$ cat config.mk
export PLATFORM = ihp-sg13g2
export DESIGN_NAME = ft245_fifo_bridge
export DESIGN_NICKNAME = d
export VERILOG_FILES = /design/src/rtl/ft245_fifo_bridge_pkg.sv /design/src/rtl/ft245_fifo_bridge_sync_fifo.sv /design/src/rtl/ft245_fifo_bridge.sv
export SDC_FILE = /design/constraint.sdc
export NUM_CORES = 1
export LEC_CHECK = 0
export BUFFER_PORTS_ARGS = -buffer_cell sg13g2_buf_2
export CAP_MARGIN = 20
export CORE_ASPECT_RATIO = 0.7
export CORE_UTILIZATION = 40
export DETAILED_ROUTE_END_ITERATION = 10
export PLACE_DENSITY = 0.61
export SLEW_MARGIN = 20
export SYNTH_ARGS = -nofsm -noshare
export SYNTH_HDL_FRONTEND = slang
export SYNTH_SLANG_ARGS = --single-unit
export TNS_END_PERCENT = 5
$ cat constraint.sdc
create_clock -name clk100 -period 1.4 [get_ports clk100]
set_clock_uncertainty 0.15 [all_clocks]
set_input_delay 0.21 -clock clk100 [delete_from_list [all_inputs] [get_ports clk100]]
set_output_delay 0.21 -clock clk100 [all_outputs]
set_load 0.03 [all_outputs]
$ cat src/rtl/ft245_fifo_bridge_pkg.sv
// Shared definitions for the FT245 FIFO bridge.
// Contents:
//   state_t / ST_*          bridge FSM state encoding
//   ARB_RX_PRIO, ARB_RR     values for the ARB_MODE parameter
//   level_w()               bit width of an occupancy counter for a given depth
package ft245_fifo_bridge_pkg;

  typedef logic [2:0] state_t;

  localparam state_t ST_IDLE  = 3'd0;
  localparam state_t ST_RD    = 3'd1;
  localparam state_t ST_WR_SU = 3'd2;
  localparam state_t ST_WR_P  = 3'd3;
  localparam state_t ST_WR_H  = 3'd4;
  localparam state_t ST_REC   = 3'd5;

  localparam int ARB_RX_PRIO = 0;
  localparam int ARB_RR      = 1;

  // Occupancy 0..depth inclusive needs one bit more than the address.
  function automatic int level_w(input int depth);
    return $clog2(depth) + 1;
  endfunction

endpackage

$ cat src/rtl/ft245_fifo_bridge_sync_fifo.sv
// Single-clock first-word-fall-through FIFO.
// Ports:
//   clk, rst            clock, synchronous active-high reset
//   push, push_data     write request and data (ignored while full)
//   pop                 read request (ignored while empty)
//   pop_data            head entry, valid whenever !empty
//   full, empty, level  status and occupancy
module sync_fifo
  import ft245_fifo_bridge_pkg::*;
#(
  parameter int DW    = 8,
  parameter int DEPTH = 16
) (
  input  logic                       clk,
  input  logic                       rst,
  input  logic                       push,
  input  logic [DW-1:0]              push_data,
  input  logic                       pop,
  output logic [DW-1:0]              pop_data,
  output logic                       full,
  output logic                       empty,
  output logic [level_w(DEPTH)-1:0]  level
);

  localparam int AW = $clog2(DEPTH);
  localparam int LW = level_w(DEPTH);

  logic [DW-1:0] mem_q [DEPTH];
  logic [AW-1:0] wr_ptr_q, wr_ptr_d;
  logic [AW-1:0] rd_ptr_q, rd_ptr_d;
  logic [LW-1:0] level_q, level_d;
  logic          do_push, do_pop;

  assign full     = (level_q == LW'(DEPTH));
  assign empty    = (level_q == '0);
  assign level    = level_q;
  assign pop_data = mem_q[rd_ptr_q];
  assign do_push  = push && !full;
  assign do_pop   = pop && !empty;

  always_comb begin
    // NOTE: every always_comb output gets a default first so no path leaves it unassigned (no latch).
    wr_ptr_d = wr_ptr_q;
    rd_ptr_d = rd_ptr_q;
    level_d  = level_q;
    if (do_push) wr_ptr_d = wr_ptr_q + AW'(1);
    if (do_pop)  rd_ptr_d = rd_ptr_q + AW'(1);
    unique case ({do_push, do_pop})
      2'b10:   level_d = level_q + LW'(1);
      2'b01:   level_d = level_q - LW'(1);
      default: level_d = level_q;
    endcase
  end

  // NOTE: the storage array has no reset; pointers and level alone define what is valid.
  always_ff @(posedge clk) begin
    if (do_push) mem_q[wr_ptr_q] <= push_data;
  end

  // NOTE: sequential state uses non-blocking assignments so all flops update together.
  always_ff @(posedge clk) begin
    if (rst) begin
      wr_ptr_q <= '0;
      rd_ptr_q <= '0;
      level_q  <= '0;
    end else begin
      wr_ptr_q <= wr_ptr_d;
      rd_ptr_q <= rd_ptr_d;
      level_q  <= level_d;
    end
  end

endmodule

$ cat src/rtl/ft245_fifo_bridge.sv
// FT245-style asynchronous FIFO bridge.
// Drives the chip's RD#/WR strobes from synchronised RXF#/TXE#/PWR# and
// exposes buffered RX/TX valid/ready byte streams.
// Ports:
//   clk100, rst                      clock, synchronous active-high reset
//   FT_RX_Full_n, FT_TX_Enable_n,    asynchronous chip status (2-flop synced)
//   FT_PWR_n
//   FT_DATA_IN/OUT/OE                pad data bus, OE replicated per bit
//   FT_RD_Strobe_n, FT_WR_Strobe     chip strobes, registered
//   rx_data/valid/ready              RX stream out of the RX buffer
//   tx_data/valid/ready              TX stream into the TX buffer
//   rx_level, tx_level               buffer occupancies
//   ft_online                        synchronised, inverted FT_PWR_n
module ft245_fifo_bridge
  import ft245_fifo_bridge_pkg::*;
#(
  parameter int DW       = 8,
  parameter int RX_DEPTH = 16,
  parameter int TX_DEPTH = 16,
  parameter int RD_PULSE = 6,
  parameter int WR_SETUP = 2,
  parameter int WR_PULSE = 6,
  parameter int WR_HOLD  = 1,
  parameter int RECOVER  = 10,
  parameter int ARB_MODE = ARB_RX_PRIO
) (
  input  logic                          clk100,
  input  logic                          rst,
  input  logic                          FT_RX_Full_n,
  input  logic                          FT_TX_Enable_n,
  input  logic                          FT_PWR_n,
  input  logic [DW-1:0]                 FT_DATA_IN,
  output logic [DW-1:0]                 FT_DATA_OUT,
  output logic [DW-1:0]                 FT_DATA_OE,
  output logic                          FT_RD_Strobe_n,
  output logic                          FT_WR_Strobe,
  output logic [DW-1:0]                 rx_data,
  output logic                          rx_valid,
  input  logic                          rx_ready,
  input  logic [DW-1:0]                 tx_data,
  input  logic                          tx_valid,
  output logic                          tx_ready,
  output logic [level_w(RX_DEPTH)-1:0]  rx_level,
  output logic [level_w(TX_DEPTH)-1:0]  tx_level,
  output logic                          ft_online
);

  localparam int CNT_W = 16;

  logic [1:0]       rxf_sync_q, rxf_sync_d;
  logic [1:0]       txe_sync_q, txe_sync_d;
  logic [1:0]       pwr_sync_q, pwr_sync_d;
  state_t           state_q, state_d;
  logic [CNT_W-1:0] cnt_q, cnt_d;
  logic             last_rd_q, last_rd_d;
  logic             rd_n_q, rd_n_d;
  logic             wr_q, wr_d;
  logic             oe_q, oe_d;
  logic [DW-1:0]    dout_q, dout_d;
  logic [DW-1:0]    rx_byte_q, rx_byte_d;
  logic             rx_push_q, rx_push_d;

  logic             rx_full, rx_empty, tx_full, tx_empty, tx_pop;
  logic [DW-1:0]    tx_head;
  logic             rd_req, wr_req, pick_rd;

  assign ft_online = !pwr_sync_q[1];
  assign rd_req    = ft_online && !rxf_sync_q[1] && !rx_full;
  assign wr_req    = ft_online && !txe_sync_q[1] && !tx_empty;
  // Round-robin picks the side not served last; RX-priority always reads first.
  assign pick_rd   = rd_req && (!wr_req || (ARB_MODE == ARB_RX_PRIO) || !last_rd_q);

  always_comb begin
    rxf_sync_d = {rxf_sync_q[0], FT_RX_Full_n};
    txe_sync_d = {txe_sync_q[0], FT_TX_Enable_n};
    pwr_sync_d = {pwr_sync_q[0], FT_PWR_n};

    state_d   = state_q;
    cnt_d     = cnt_q;
    last_rd_d = last_rd_q;
    dout_d    = dout_q;
    rx_byte_d = rx_byte_q;
    rx_push_d = 1'b0;
    tx_pop    = 1'b0;

    unique case (state_q)
      ST_IDLE: begin
        if (pick_rd) begin
          state_d   = ST_RD;
          cnt_d     = CNT_W'(RD_PULSE - 1);
          last_rd_d = 1'b1;
        end else if (wr_req) begin
          // Byte leaves the TX buffer on WR_SU entry and is held in dout_q.
          state_d   = ST_WR_SU;
          cnt_d     = CNT_W'(WR_SETUP - 1);
          last_rd_d = 1'b0;
          tx_pop    = 1'b1;
          dout_d    = tx_head;
        end
      end
      ST_RD: begin
        if (cnt_q == '0) begin
          state_d   = ST_REC;
          cnt_d     = CNT_W'(RECOVER - 1);
          rx_byte_d = FT_DATA_IN;
          rx_push_d = 1'b1;
        end else begin
          cnt_d = cnt_q - CNT_W'(1);
        end
      end
      ST_WR_SU: begin
        if (cnt_q == '0) begin
          state_d = ST_WR_P;
          cnt_d   = CNT_W'(WR_PULSE - 1);
        end else begin
          cnt_d = cnt_q - CNT_W'(1);
        end
      end
      ST_WR_P: begin
        if (cnt_q == '0) begin
          state_d = ST_WR_H;
          cnt_d   = CNT_W'(WR_HOLD - 1);
        end else begin
          cnt_d = cnt_q - CNT_W'(1);
        end
      end
      ST_WR_H: begin
        if (cnt_q == '0) begin
          state_d = ST_REC;
          cnt_d   = CNT_W'(RECOVER - 1);
        end else begin
          cnt_d = cnt_q - CNT_W'(1);
        end
      end
      ST_REC: begin
        if (cnt_q == '0) begin
          state_d = ST_IDLE;
        end else begin
          cnt_d = cnt_q - CNT_W'(1);
        end
      end
      default: state_d = ST_IDLE;
    endcase

    // Pad strobes are decoded from the next state so the registered outputs
    // change on the same edge the state does. States are exclusive, so RD#
    // low never coincides with WR high or a non-zero OE.
    rd_n_d = (state_d != ST_RD);
    wr_d   = (state_d == ST_WR_P);
    oe_d   = (state_d == ST_WR_SU) || (state_d == ST_WR_P) || (state_d == ST_WR_H);
  end

  always_ff @(posedge clk100) begin
    if (rst) begin
      rxf_sync_q <= 2'b11;
      txe_sync_q <= 2'b11;
      pwr_sync_q <= 2'b11;
      state_q    <= ST_IDLE;
      cnt_q      <= '0;
      last_rd_q  <= 1'b0;
      rd_n_q     <= 1'b1;
      wr_q       <= 1'b0;
      oe_q       <= 1'b0;
      dout_q     <= '0;
      rx_byte_q  <= '0;
      rx_push_q  <= 1'b0;
    end else begin
      rxf_sync_q <= rxf_sync_d;
      txe_sync_q <= txe_sync_d;
      pwr_sync_q <= pwr_sync_d;
      state_q    <= state_d;
      cnt_q      <= cnt_d;
      last_rd_q  <= last_rd_d;
      rd_n_q     <= rd_n_d;
      wr_q       <= wr_d;
      oe_q       <= oe_d;
      dout_q     <= dout_d;
      rx_byte_q  <= rx_byte_d;
      rx_push_q  <= rx_push_d;
    end
  end

  assign FT_RD_Strobe_n = rd_n_q;
  assign FT_WR_Strobe   = wr_q;
  assign FT_DATA_OUT    = dout_q;
  assign FT_DATA_OE     = {DW{oe_q}};

  sync_fifo #(.DW(DW), .DEPTH(RX_DEPTH)) u_rx_fifo (
    .clk       (clk100),
    .rst       (rst),
    .push      (rx_push_q),
    .push_data (rx_byte_q),
    .pop       (rx_ready),
    .pop_data  (rx_data),
    .full      (rx_full),
    .empty     (rx_empty),
    .level     (rx_level)
  );

  sync_fifo #(.DW(DW), .DEPTH(TX_DEPTH)) u_tx_fifo (
    .clk       (clk100),
    .rst       (rst),
    .push      (tx_valid),
    .push_data (tx_data),
    .pop       (tx_pop),
    .pop_data  (tx_head),
    .full      (tx_full),
    .empty     (tx_empty),
    .level     (tx_level)
  );

  assign rx_valid = !rx_empty;
  assign tx_ready = !tx_full;

endmodule

$ cat ihp-sg13g2_excerpts/config.mk
# From ihp-sg13g2/config.mk (excerpt)
# The design's config.mk overrides what is set with ?=.
export DONT_USE_CELLS += \
sg13g2_lgcp_1 \
sg13g2_sighold \
sg13g2_slgcp_1 \
sg13g2_dfrbp_2
export IO_PLACER_V ?= Metal2
export IO_PLACER_H ?= Metal3
export CORE_MARGIN ?= 17.5
export PLACE_DENSITY ?= 0.65
export MIN_ROUTING_LAYER    ?= Metal2
export MAX_ROUTING_LAYER    ?= Metal5
$ cat ihp-sg13g2_excerpts/tech.lef
# From ihp-sg13g2/lef/sg13g2_tech.lef (excerpt)
LAYER Metal2
  TYPE ROUTING ;
  DIRECTION VERTICAL ;
  PITCH 0.48 ;
  WIDTH 0.20 ;
END Metal2
LAYER Metal3
  TYPE ROUTING ;
  DIRECTION HORIZONTAL ;
  PITCH 0.42 ;
  WIDTH 0.20 ;
END Metal3
LAYER Metal4
  TYPE ROUTING ;
  DIRECTION VERTICAL ;
  PITCH 0.48 ;
  WIDTH 0.20 ;
END Metal4
LAYER Metal5
  TYPE ROUTING ;
  DIRECTION HORIZONTAL ;
  PITCH 0.42 ;
  WIDTH 0.20 ;
END Metal5
# From ihp-sg13g2/lef/sg13g2_stdcell.lef (excerpt)
SITE CoreSite
  CLASS CORE ;
  SIZE 0.48 BY 3.78 ;
END CoreSite
$ cat ihp-sg13g2_excerpts/setRC.tcl
# From ihp-sg13g2/setRC.tcl (excerpt)
# kohm/um and pF/um, for estimates until the routed wires are extracted.
set_layer_rc -layer Metal2 -resistance 2.53519E-03 -capacitance 1.69121E-04
set_layer_rc -layer Metal3 -resistance 1.54329E-03 -capacitance 1.82832E-04
set_layer_rc -layer Metal4 -resistance 6.31424E-04 -capacitance 1.66454E-04
set_layer_rc -layer Metal5 -resistance 6.84051E-04 -capacitance 8.57431E-05
set_wire_rc -signal -resistance 2.07259E-03 -capacitance 1.73072E-04
set_wire_rc -clock -resistance 2.48603E-03 -capacitance 1.44812E-04
$ cat ihp-sg13g2_excerpts/cells.lib
/* Parts of the Liberty data used for synthesis and timing (excerpt, values as in the source). It
   holds, for a selection of cell families, the type with the most total area after synthesis. It
   also covers part of the worst setup path after layout. Some of that path's arcs have their delay
   table, with only the index points near the path's slews and loads. Where several tables fit an
   arc's edges, the slowest sets its delay; tables that set no delay on this path are left out. The
   other tables are samples, cut to their first index points. Everything else is left out. */
/* ihp-sg13g2/lib/sg13g2_stdcell_typ_1p20V_25C.lib */
library (sg13g2_stdcell_typ_1p20V_25C) {
  delay_model : table_lookup;
  capacitive_load_unit (1,pf);
  leakage_power_unit : "1pW";
  time_unit : "1ns";
  voltage_unit : "1V";
  nom_temperature : 25;
  nom_voltage : 1.2;
  operating_conditions (sg13g2_stdcell_typ_1p20V_25C) {
    process : 1;
    temperature : 25;
    voltage : 1.2;
  }
  lu_table_template (TIMING_DELAY_7x7ds1) {
    variable_1 : input_net_transition;
    variable_2 : total_output_net_capacitance;
  }
  power_lut_template (passive_POWER_7x1ds1) {
    variable_1 : input_transition_time;
  }
  cell (sg13g2_buf_1) {
    area : 7.2576;
    cell_leakage_power : 110.317;
    pin (X) {
      direction : "output";
      function : "A";
    }
    pin (A) {
      direction : "input";
      capacitance : 0.00226339;
    }
  }
  cell (sg13g2_buf_16) {
    area : 45.36;
    pin (X) {
      direction : "output";
      function : "A";
      timing () {
        related_pin : "A";
        timing_sense : positive_unate;
        timing_type : combinational;
        cell_rise (TIMING_DELAY_7x7ds1) {
          index_1 ("0.0186, 0.0966");
          index_2 ("0.001, 0.3744");
          values ( \
            "0.0559696, 0.129942", \
            "0.09361, 0.168776" \
          );
        }
      }
    }
    pin (A) {
      direction : "input";
      capacitance : 0.0170499;
    }
  }
  cell (sg13g2_buf_4) {
    area : 14.5152;
    pin (X) {
      direction : "output";
      function : "A";
      timing () {
        related_pin : "A";
        timing_sense : positive_unate;
        timing_type : combinational;
        cell_fall (TIMING_DELAY_7x7ds1) {
          index_1 ("0.0186, 0.0966");
          index_2 ("0.001, 0.0936");
          values ( \
            "0.0624446, 0.126646", \
            "0.0998451, 0.165055" \
          );
        }
      }
    }
    pin (A) {
      direction : "input";
      capacitance : 0.00370215;
    }
  }
  cell (sg13g2_dfrbpq_1) {
    area : 48.9888;
    cell_leakage_power : 510.516;
    pin (Q) {
      direction : "output";
      function : "IQ";
    }
    pin (CLK) {
      direction : "input";
      capacitance : 0.00276968;
      internal_power () {
        rise_power (passive_POWER_7x1ds1) {
          index_1 ("0.0186, 0.0966");
          values ( \
            "0.0110468, 0.0106605" \
          );
        }
      }
    }
    pin (D) {
      direction : "input";
      capacitance : 0.00141962;
    }
    pin (RESET_B) {
      direction : "input";
      capacitance : 0.00508666;
    }
    ff (IQ,IQN) {
      clear : "RESET_B'";
      clocked_on : "CLK";
      next_state : "D";
    }
  }
  cell (sg13g2_dfrbpq_2) {
    area : 50.8032;
    pin (Q) {
      direction : "output";
      function : "IQ";
      timing () {
        related_pin : "CLK";
        timing_sense : non_unate;
        timing_type : rising_edge;
        cell_rise (TIMING_DELAY_7x7ds1) {
          index_1 ("0.0186, 0.0966");
          index_2 ("0.001, 0.0468, 0.078");
          values ( \
            "0.167479, 0.239245, 0.282804", \
            "0.205028, 0.276785, 0.320311" \
          );
        }
      }
    }
    pin (CLK) {
      direction : "input";
      capacitance : 0.00277906;
    }
    pin (D) {
      direction : "input";
      capacitance : 0.00142328;
    }
    pin (RESET_B) {
      direction : "input";
      capacitance : 0.00513072;
    }
    ff (IQ,IQN) {
      clear : "RESET_B'";
      clocked_on : "CLK";
      next_state : "D";
    }
  }
  cell (sg13g2_mux2_1) {
    area : 18.144;
    cell_leakage_power : 246.339;
    pin (X) {
      direction : "output";
      function : "(!S*A0)+(S*A1)";
    }
    pin (A0) {
      direction : "input";
      capacitance : 0.00278055;
    }
    pin (A1) {
      direction : "input";
      capacitance : 0.00288461;
    }
    pin (S) {
      direction : "input";
      capacitance : 0.00505031;
    }
  }
  cell (sg13g2_mux4_1) {
    area : 38.1024;
    pin (X) {
      direction : "output";
      function : "(A0*(!S0*!S1))+(A1*(S0*!S1))+(A2*(!S0*S1))+(A3*(S0*S1))";
      timing () {
        related_pin : "A3";
        timing_sense : positive_unate;
        timing_type : combinational;
        cell_fall (TIMING_DELAY_7x7ds1) {
          index_1 ("0.0186, 0.0966");
          index_2 ("0.001, 0.0234");
          values ( \
            "0.171646, 0.252591", \
            "0.202228, 0.283032" \
          );
        }
      }
      timing () {
        related_pin : "S0";
        timing_sense : negative_unate;
        timing_type : combinational;
        when : "(A2 * !A3 * S1)";
        cell_fall (TIMING_DELAY_7x7ds1) {
          index_1 ("0.0186, 0.0966, 0.174");
          index_2 ("0.001, 0.0234, 0.039");
          values ( \
            "0.194835, 0.275779, 0.316005", \
            "0.234428, 0.315231, 0.355565", \
            "0.259685, 0.3404, 0.380296" \
          );
        }
      }
    }
    pin (A0) {
      direction : "input";
      capacitance : 0.0027824;
    }
    pin (A1) {
      direction : "input";
      capacitance : 0.00275974;
    }
    pin (A2) {
      direction : "input";
      capacitance : 0.00278105;
    }
    pin (A3) {
      direction : "input";
      capacitance : 0.00284281;
    }
    pin (S0) {
      direction : "input";
      capacitance : 0.00824878;
    }
    pin (S1) {
      direction : "input";
      capacitance : 0.00501805;
    }
  }
  cell (sg13g2_nand2_1) {
    area : 7.2576;
    cell_leakage_power : 81.2456;
    pin (Y) {
      direction : "output";
      function : "!(A*B)";
    }
    pin (A) {
      direction : "input";
      capacitance : 0.00288593;
    }
    pin (B) {
      direction : "input";
      capacitance : 0.00297812;
    }
  }
}
# ---- Cells and area after synthesis, for the excerpt's cell types
# lib_cell n area_um2
set synth_cells_by_type {}
lappend synth_cells_by_type {dfrbpq_1 331 16215.3}
lappend synth_cells_by_type {mux2_1 273 4953.3}
lappend synth_cells_by_type {mux4_1 80 3048.2}
lappend synth_cells_by_type {buf_1 80 580.6}
lappend synth_cells_by_type {nand2_1 51 370.1}
lappend synth_cells_by_type {buf_4 10 145.2}
lappend synth_cells_by_type {{types not in the excerpt (26)} 337 3305.8}
lappend synth_cells_by_type {total 1162 28618.5}

# ---- Slew, load and delay along the final worst setup path
# Extracted parasitics: loads include the wires, and delays are computed at the effective capacitance, not at the whole load.
dict set report layout_launch {
  path_kind {register -> output}
  launch_clock_arrival_ns 0.2704
}
# lib_cell pins edges wire_delay_in_ns input_transition_ns output_load_pF arc_delay_ns t_out_ns
set layout_arcs {}
lappend layout_arcs {dfrbpq_2 {CLK -> Q} {rise -> rise} 0.0000 0.0245 0.0213 0.2021 0.4725}
lappend layout_arcs {buf_16 {A -> X} {rise -> rise} 0.0001 0.0553 0.1267 0.0951 0.5677}
lappend layout_arcs {buf_16 {A -> X} {rise -> rise} 0.0073 0.0474 0.0491 0.0792 0.6542}
lappend layout_arcs {mux4_1 {S0 -> X} {rise -> fall} 0.0010 0.0268 0.0165 0.2548 0.9100}
lappend layout_arcs {mux4_1 {A3 -> X} {fall -> fall} 0.0003 0.0809 0.0125 0.2375 1.1479}
lappend layout_arcs {buf_4 {A -> X} {fall -> fall} 0.0002 0.0683 0.0438 0.1152 1.2634}
dict set report layout_path_end {
  arrival_ns 1.2652
  t_required_ns 1.0400
  path_slack_ns -0.2252
}

==> flow_summary.yaml <==
global_route:
  grt_pass1_vias: 11000
  overflow: 0
  grt_max_degree: 9
  grt_pass1_wl_um: 78900
  antenna_found_initial: 0
  track_usage_pct: 7.43
floorplanning:
  io_pins: 62
  dieArea_um2: 91800
  core_um2: 70000
  rows: 58
  die_h_um: 259
  tap_cells: 0
  die_w_um: 355
  start_util_pct: 40.9
worst_setup_path:
  critPathSlowestCell: "mux4_1"
  cp-start-kind: "register"
  criticalPathCategory: "reg -> out"
  worstPathArrival_ps: 1270
  max_stage_delay_ps: 250
  worstSetupEndpointType: "output pin"
  worst_ep_required_time_ps: 1040
  critPathMaxFanout: 8
  worstPathCellList: "buf_16 -> buf_16 -> mux4_1 -> mux4_1 -> buf_4"
  reg2reg_from: "u_rx_fifo.level[2]"
pwr:
  clock_power_share_pct: 31.5
  pwr_density_cell_nw_per_um2: 778
  p_sw_mw: 5.85
  combPwrFrac_pct: 18.8
  power_mw: 28.4
  seqPwrFrac_pct: 49.7
  power_leakage_nw: 2370
  sw_frac_of_total_pct: 20.6
  peakVddDrop_mv: 17.4
  internal_power_mw: 22.5
run_status:
  violations: "negative setup slack"
  status: "complete, but fails checks"
timing:
  setup_viol: 102
  final-hold-violation-count: 0
  worst_slack_ps: -225
  rsz0062_at_grt: "true"
  fin_tns_setup_ps: -4300
  tightest_slew_ps: 271
  min_period_ps: 1630
  final_max_slew_viol_count: 0
  max_freq_mhz: 615
  period_share_pct: 116
  hold_slack_ps: 26.2
  relSlewSlack_pct: 89.2
  drv_fanout: 0
placed_design:
  place_congestion: 0.496
  numPortBuffers: 61
  dpl_worst_slack_ps: -175
  hpwl_um: 39300
  place_inst: 1644
  place_area_um2: 33000
layout:
  stdcell_count: 1722
  drive_gt1_share_pct: 16.9
  syn2layout_area_growth_pct: 27.6
  fill_cells: 3651
  final_nets: 1740
  multiInputGateArea_um2: 11300
  final_area_um2: 36500
  final_util_pct: 52.2
  ff_latch_area_um2: 16200
  antenna_cells: 0
synthesis:
  yosysMostFrequentCell: "dfrbpq_1"
  synth-seq-area-share_pct: 56.7
  ys_seq_elements: 331
  synth_area_leaders: "dfrbpq_1 57%, mux2_1 17%, mux4_1 11%, buf_1 2.0%, nand2_1 1.3%"
  syn_avg_cell_area_um2: 24.6
  syn_inst: 1162
  synth_ff_type: "dfrbpq_1"
  synth_common_cells: "331 x dfrbpq_1, 273 x mux2_1, 80 x buf_1, 80 x mux4_1, 51 x nand2_1"
  ys_types: 32
  synth_top_cell_by_area: "dfrbpq_1"
  syn_area_um2: 28600
  synth_top_area_share_pct: 56.7
  ys.warnings.count: 1
drt:
  wl_metal2_um: 22800
  drc: 0
  routedWlPerCell_um: 30.2
  first_pass_iters: 4
  dr_wl_metal4_um: 509
  routed_wl_um: 52100
  drt_iter0_markers: 347
  ant_nets: 0
  num_vias: 9868
  wl_metal3_um: 28800
  routed_via_density: 5.73
worst_hold_path:
  hold_path.class: "in -> reg"
  hp-start: "tx_data[6]"
clock_tree:
  cts_tree: "done"
  cts_buffer_depth: 3
  cts_inserted_buffers: 51
  clock_tree.root_cell: "buf_16"
  clk_latency_ps: 270
  htreeDepth: 3
  clkSinkCount: 331
  clk_pin_slew_ps: 20
run:
  cap_violations: 0
cell type report:
type / instances / share of cell area [%]
Inverter: 25 / 0.373
Tie cell: 331 / 6.58
Timing Repair Buffer: 303 / 10.4
Clock buffer: 58 / 7.21
Sequential cell: 331 / 44.5
Multi-Input combinational cell: 674 / 31.0
layer usage:
| metal | track usage [%] | up-vias | part of all wire, % |
|---|---|---|---|
| Metal1 | - | 5313 | - |
| Metal4 | 0 | 0 | 0.98 |
| Metal3 | 15.0 | 104 | 55 |
| Metal5 | 0 | - | 0 |
| Metal2 | 14.6 | 4451 | 44 |
power groups by stage:
stage | clock, mW | combinational, mW | sequential [mW]
5_1_grt | 9.37 | 5.76 | 14.2
4_1_cts | 9.05 | 4.97 | 14.1
3_3_place_gp | 0 | 4.69 | 14.2
3_5_place_dp | 0 | 4.76 | 14.2
2_1_floorplan | 0 | 3.34 | 14.1
6_report | 8.95 | 5.34 | 14.1
cells by family (layout without fill, tap and decap cells):
family	count (synthesis)	in the layout	synth area share, %
AO/OA/AOI/OAI	74	74	2.59
XOR/XNOR	15	15	0.761
buffers and inverters	156	386	4.67
flip-flops	331	331	56.7
multiplexers	353	353	28.0
other	1	331	0.0254
AND/OR/NAND/NOR	232	232	7.34
critical path: cells and delay by family (launching register included):
family	cells	cell delay, ps
multiplexers	2	490
buffers and inverters	3	300
flip-flops	1	200
repair_timing:
action | in CTS | in global routing
setup endpoints to repair | 190 | 267
pin swaps | 25 | 29
endpoints found under the hold margin | 5 | 1
hold buffers | 5 | 1
resized for setup | 59 | 45
setup buffers | 2 | 12
path summary, 6_finish.rpt:
kind         slack [ps]                     end  cells past startpoint
min                  30  u_tx_fifo.mem_q[11][6]                      2
min reg2reg         140           pwr_sync_q[1]                      1
max                -230              rx_data[4]                      5
max reg2reg         -90      u_tx_fifo.level[1]                      7
cell usage in the layout, fill, tap and decap left out, types with 18 or more instances in the layout:
cell type / instances
tiehi: 331
dfrbpq_1: 321
mux2_1: 273
buf_1: 127
buf_2: 82
mux4_1: 80
buf_8: 66
buf_16: 63
nor2_1: 38
nand2_1: 35
o21ai_1: 26
inv_1: 25
a21oi_1: 25
nand3_1: 23
nor3_1: 18
flip-flops by register name, indices dropped and copies added, names as in the netlist, named ones only:
register,cells
u_rx_fifo.mem_q,128
u_tx_fifo.mem_q,128
cnt_q,16
FT_DATA_OUT,8
rx_byte_q,8
u_rx_fifo.level,5
u_tx_fifo.level,5
u_rx_fifo.rd_ptr_q,4
u_rx_fifo.wr_ptr_q,4
u_tx_fifo.rd_ptr_q,4
u_tx_fifo.wr_ptr_q,4
state_q,3
pwr_sync_q,2
rxf_sync_q,2
txe_sync_q,2
FT_RD_Strobe_n,1
FT_WR_Strobe,1
oe_q,1
rx_push_q,1
No activity file was read; power rests on OpenSTA's default activity.
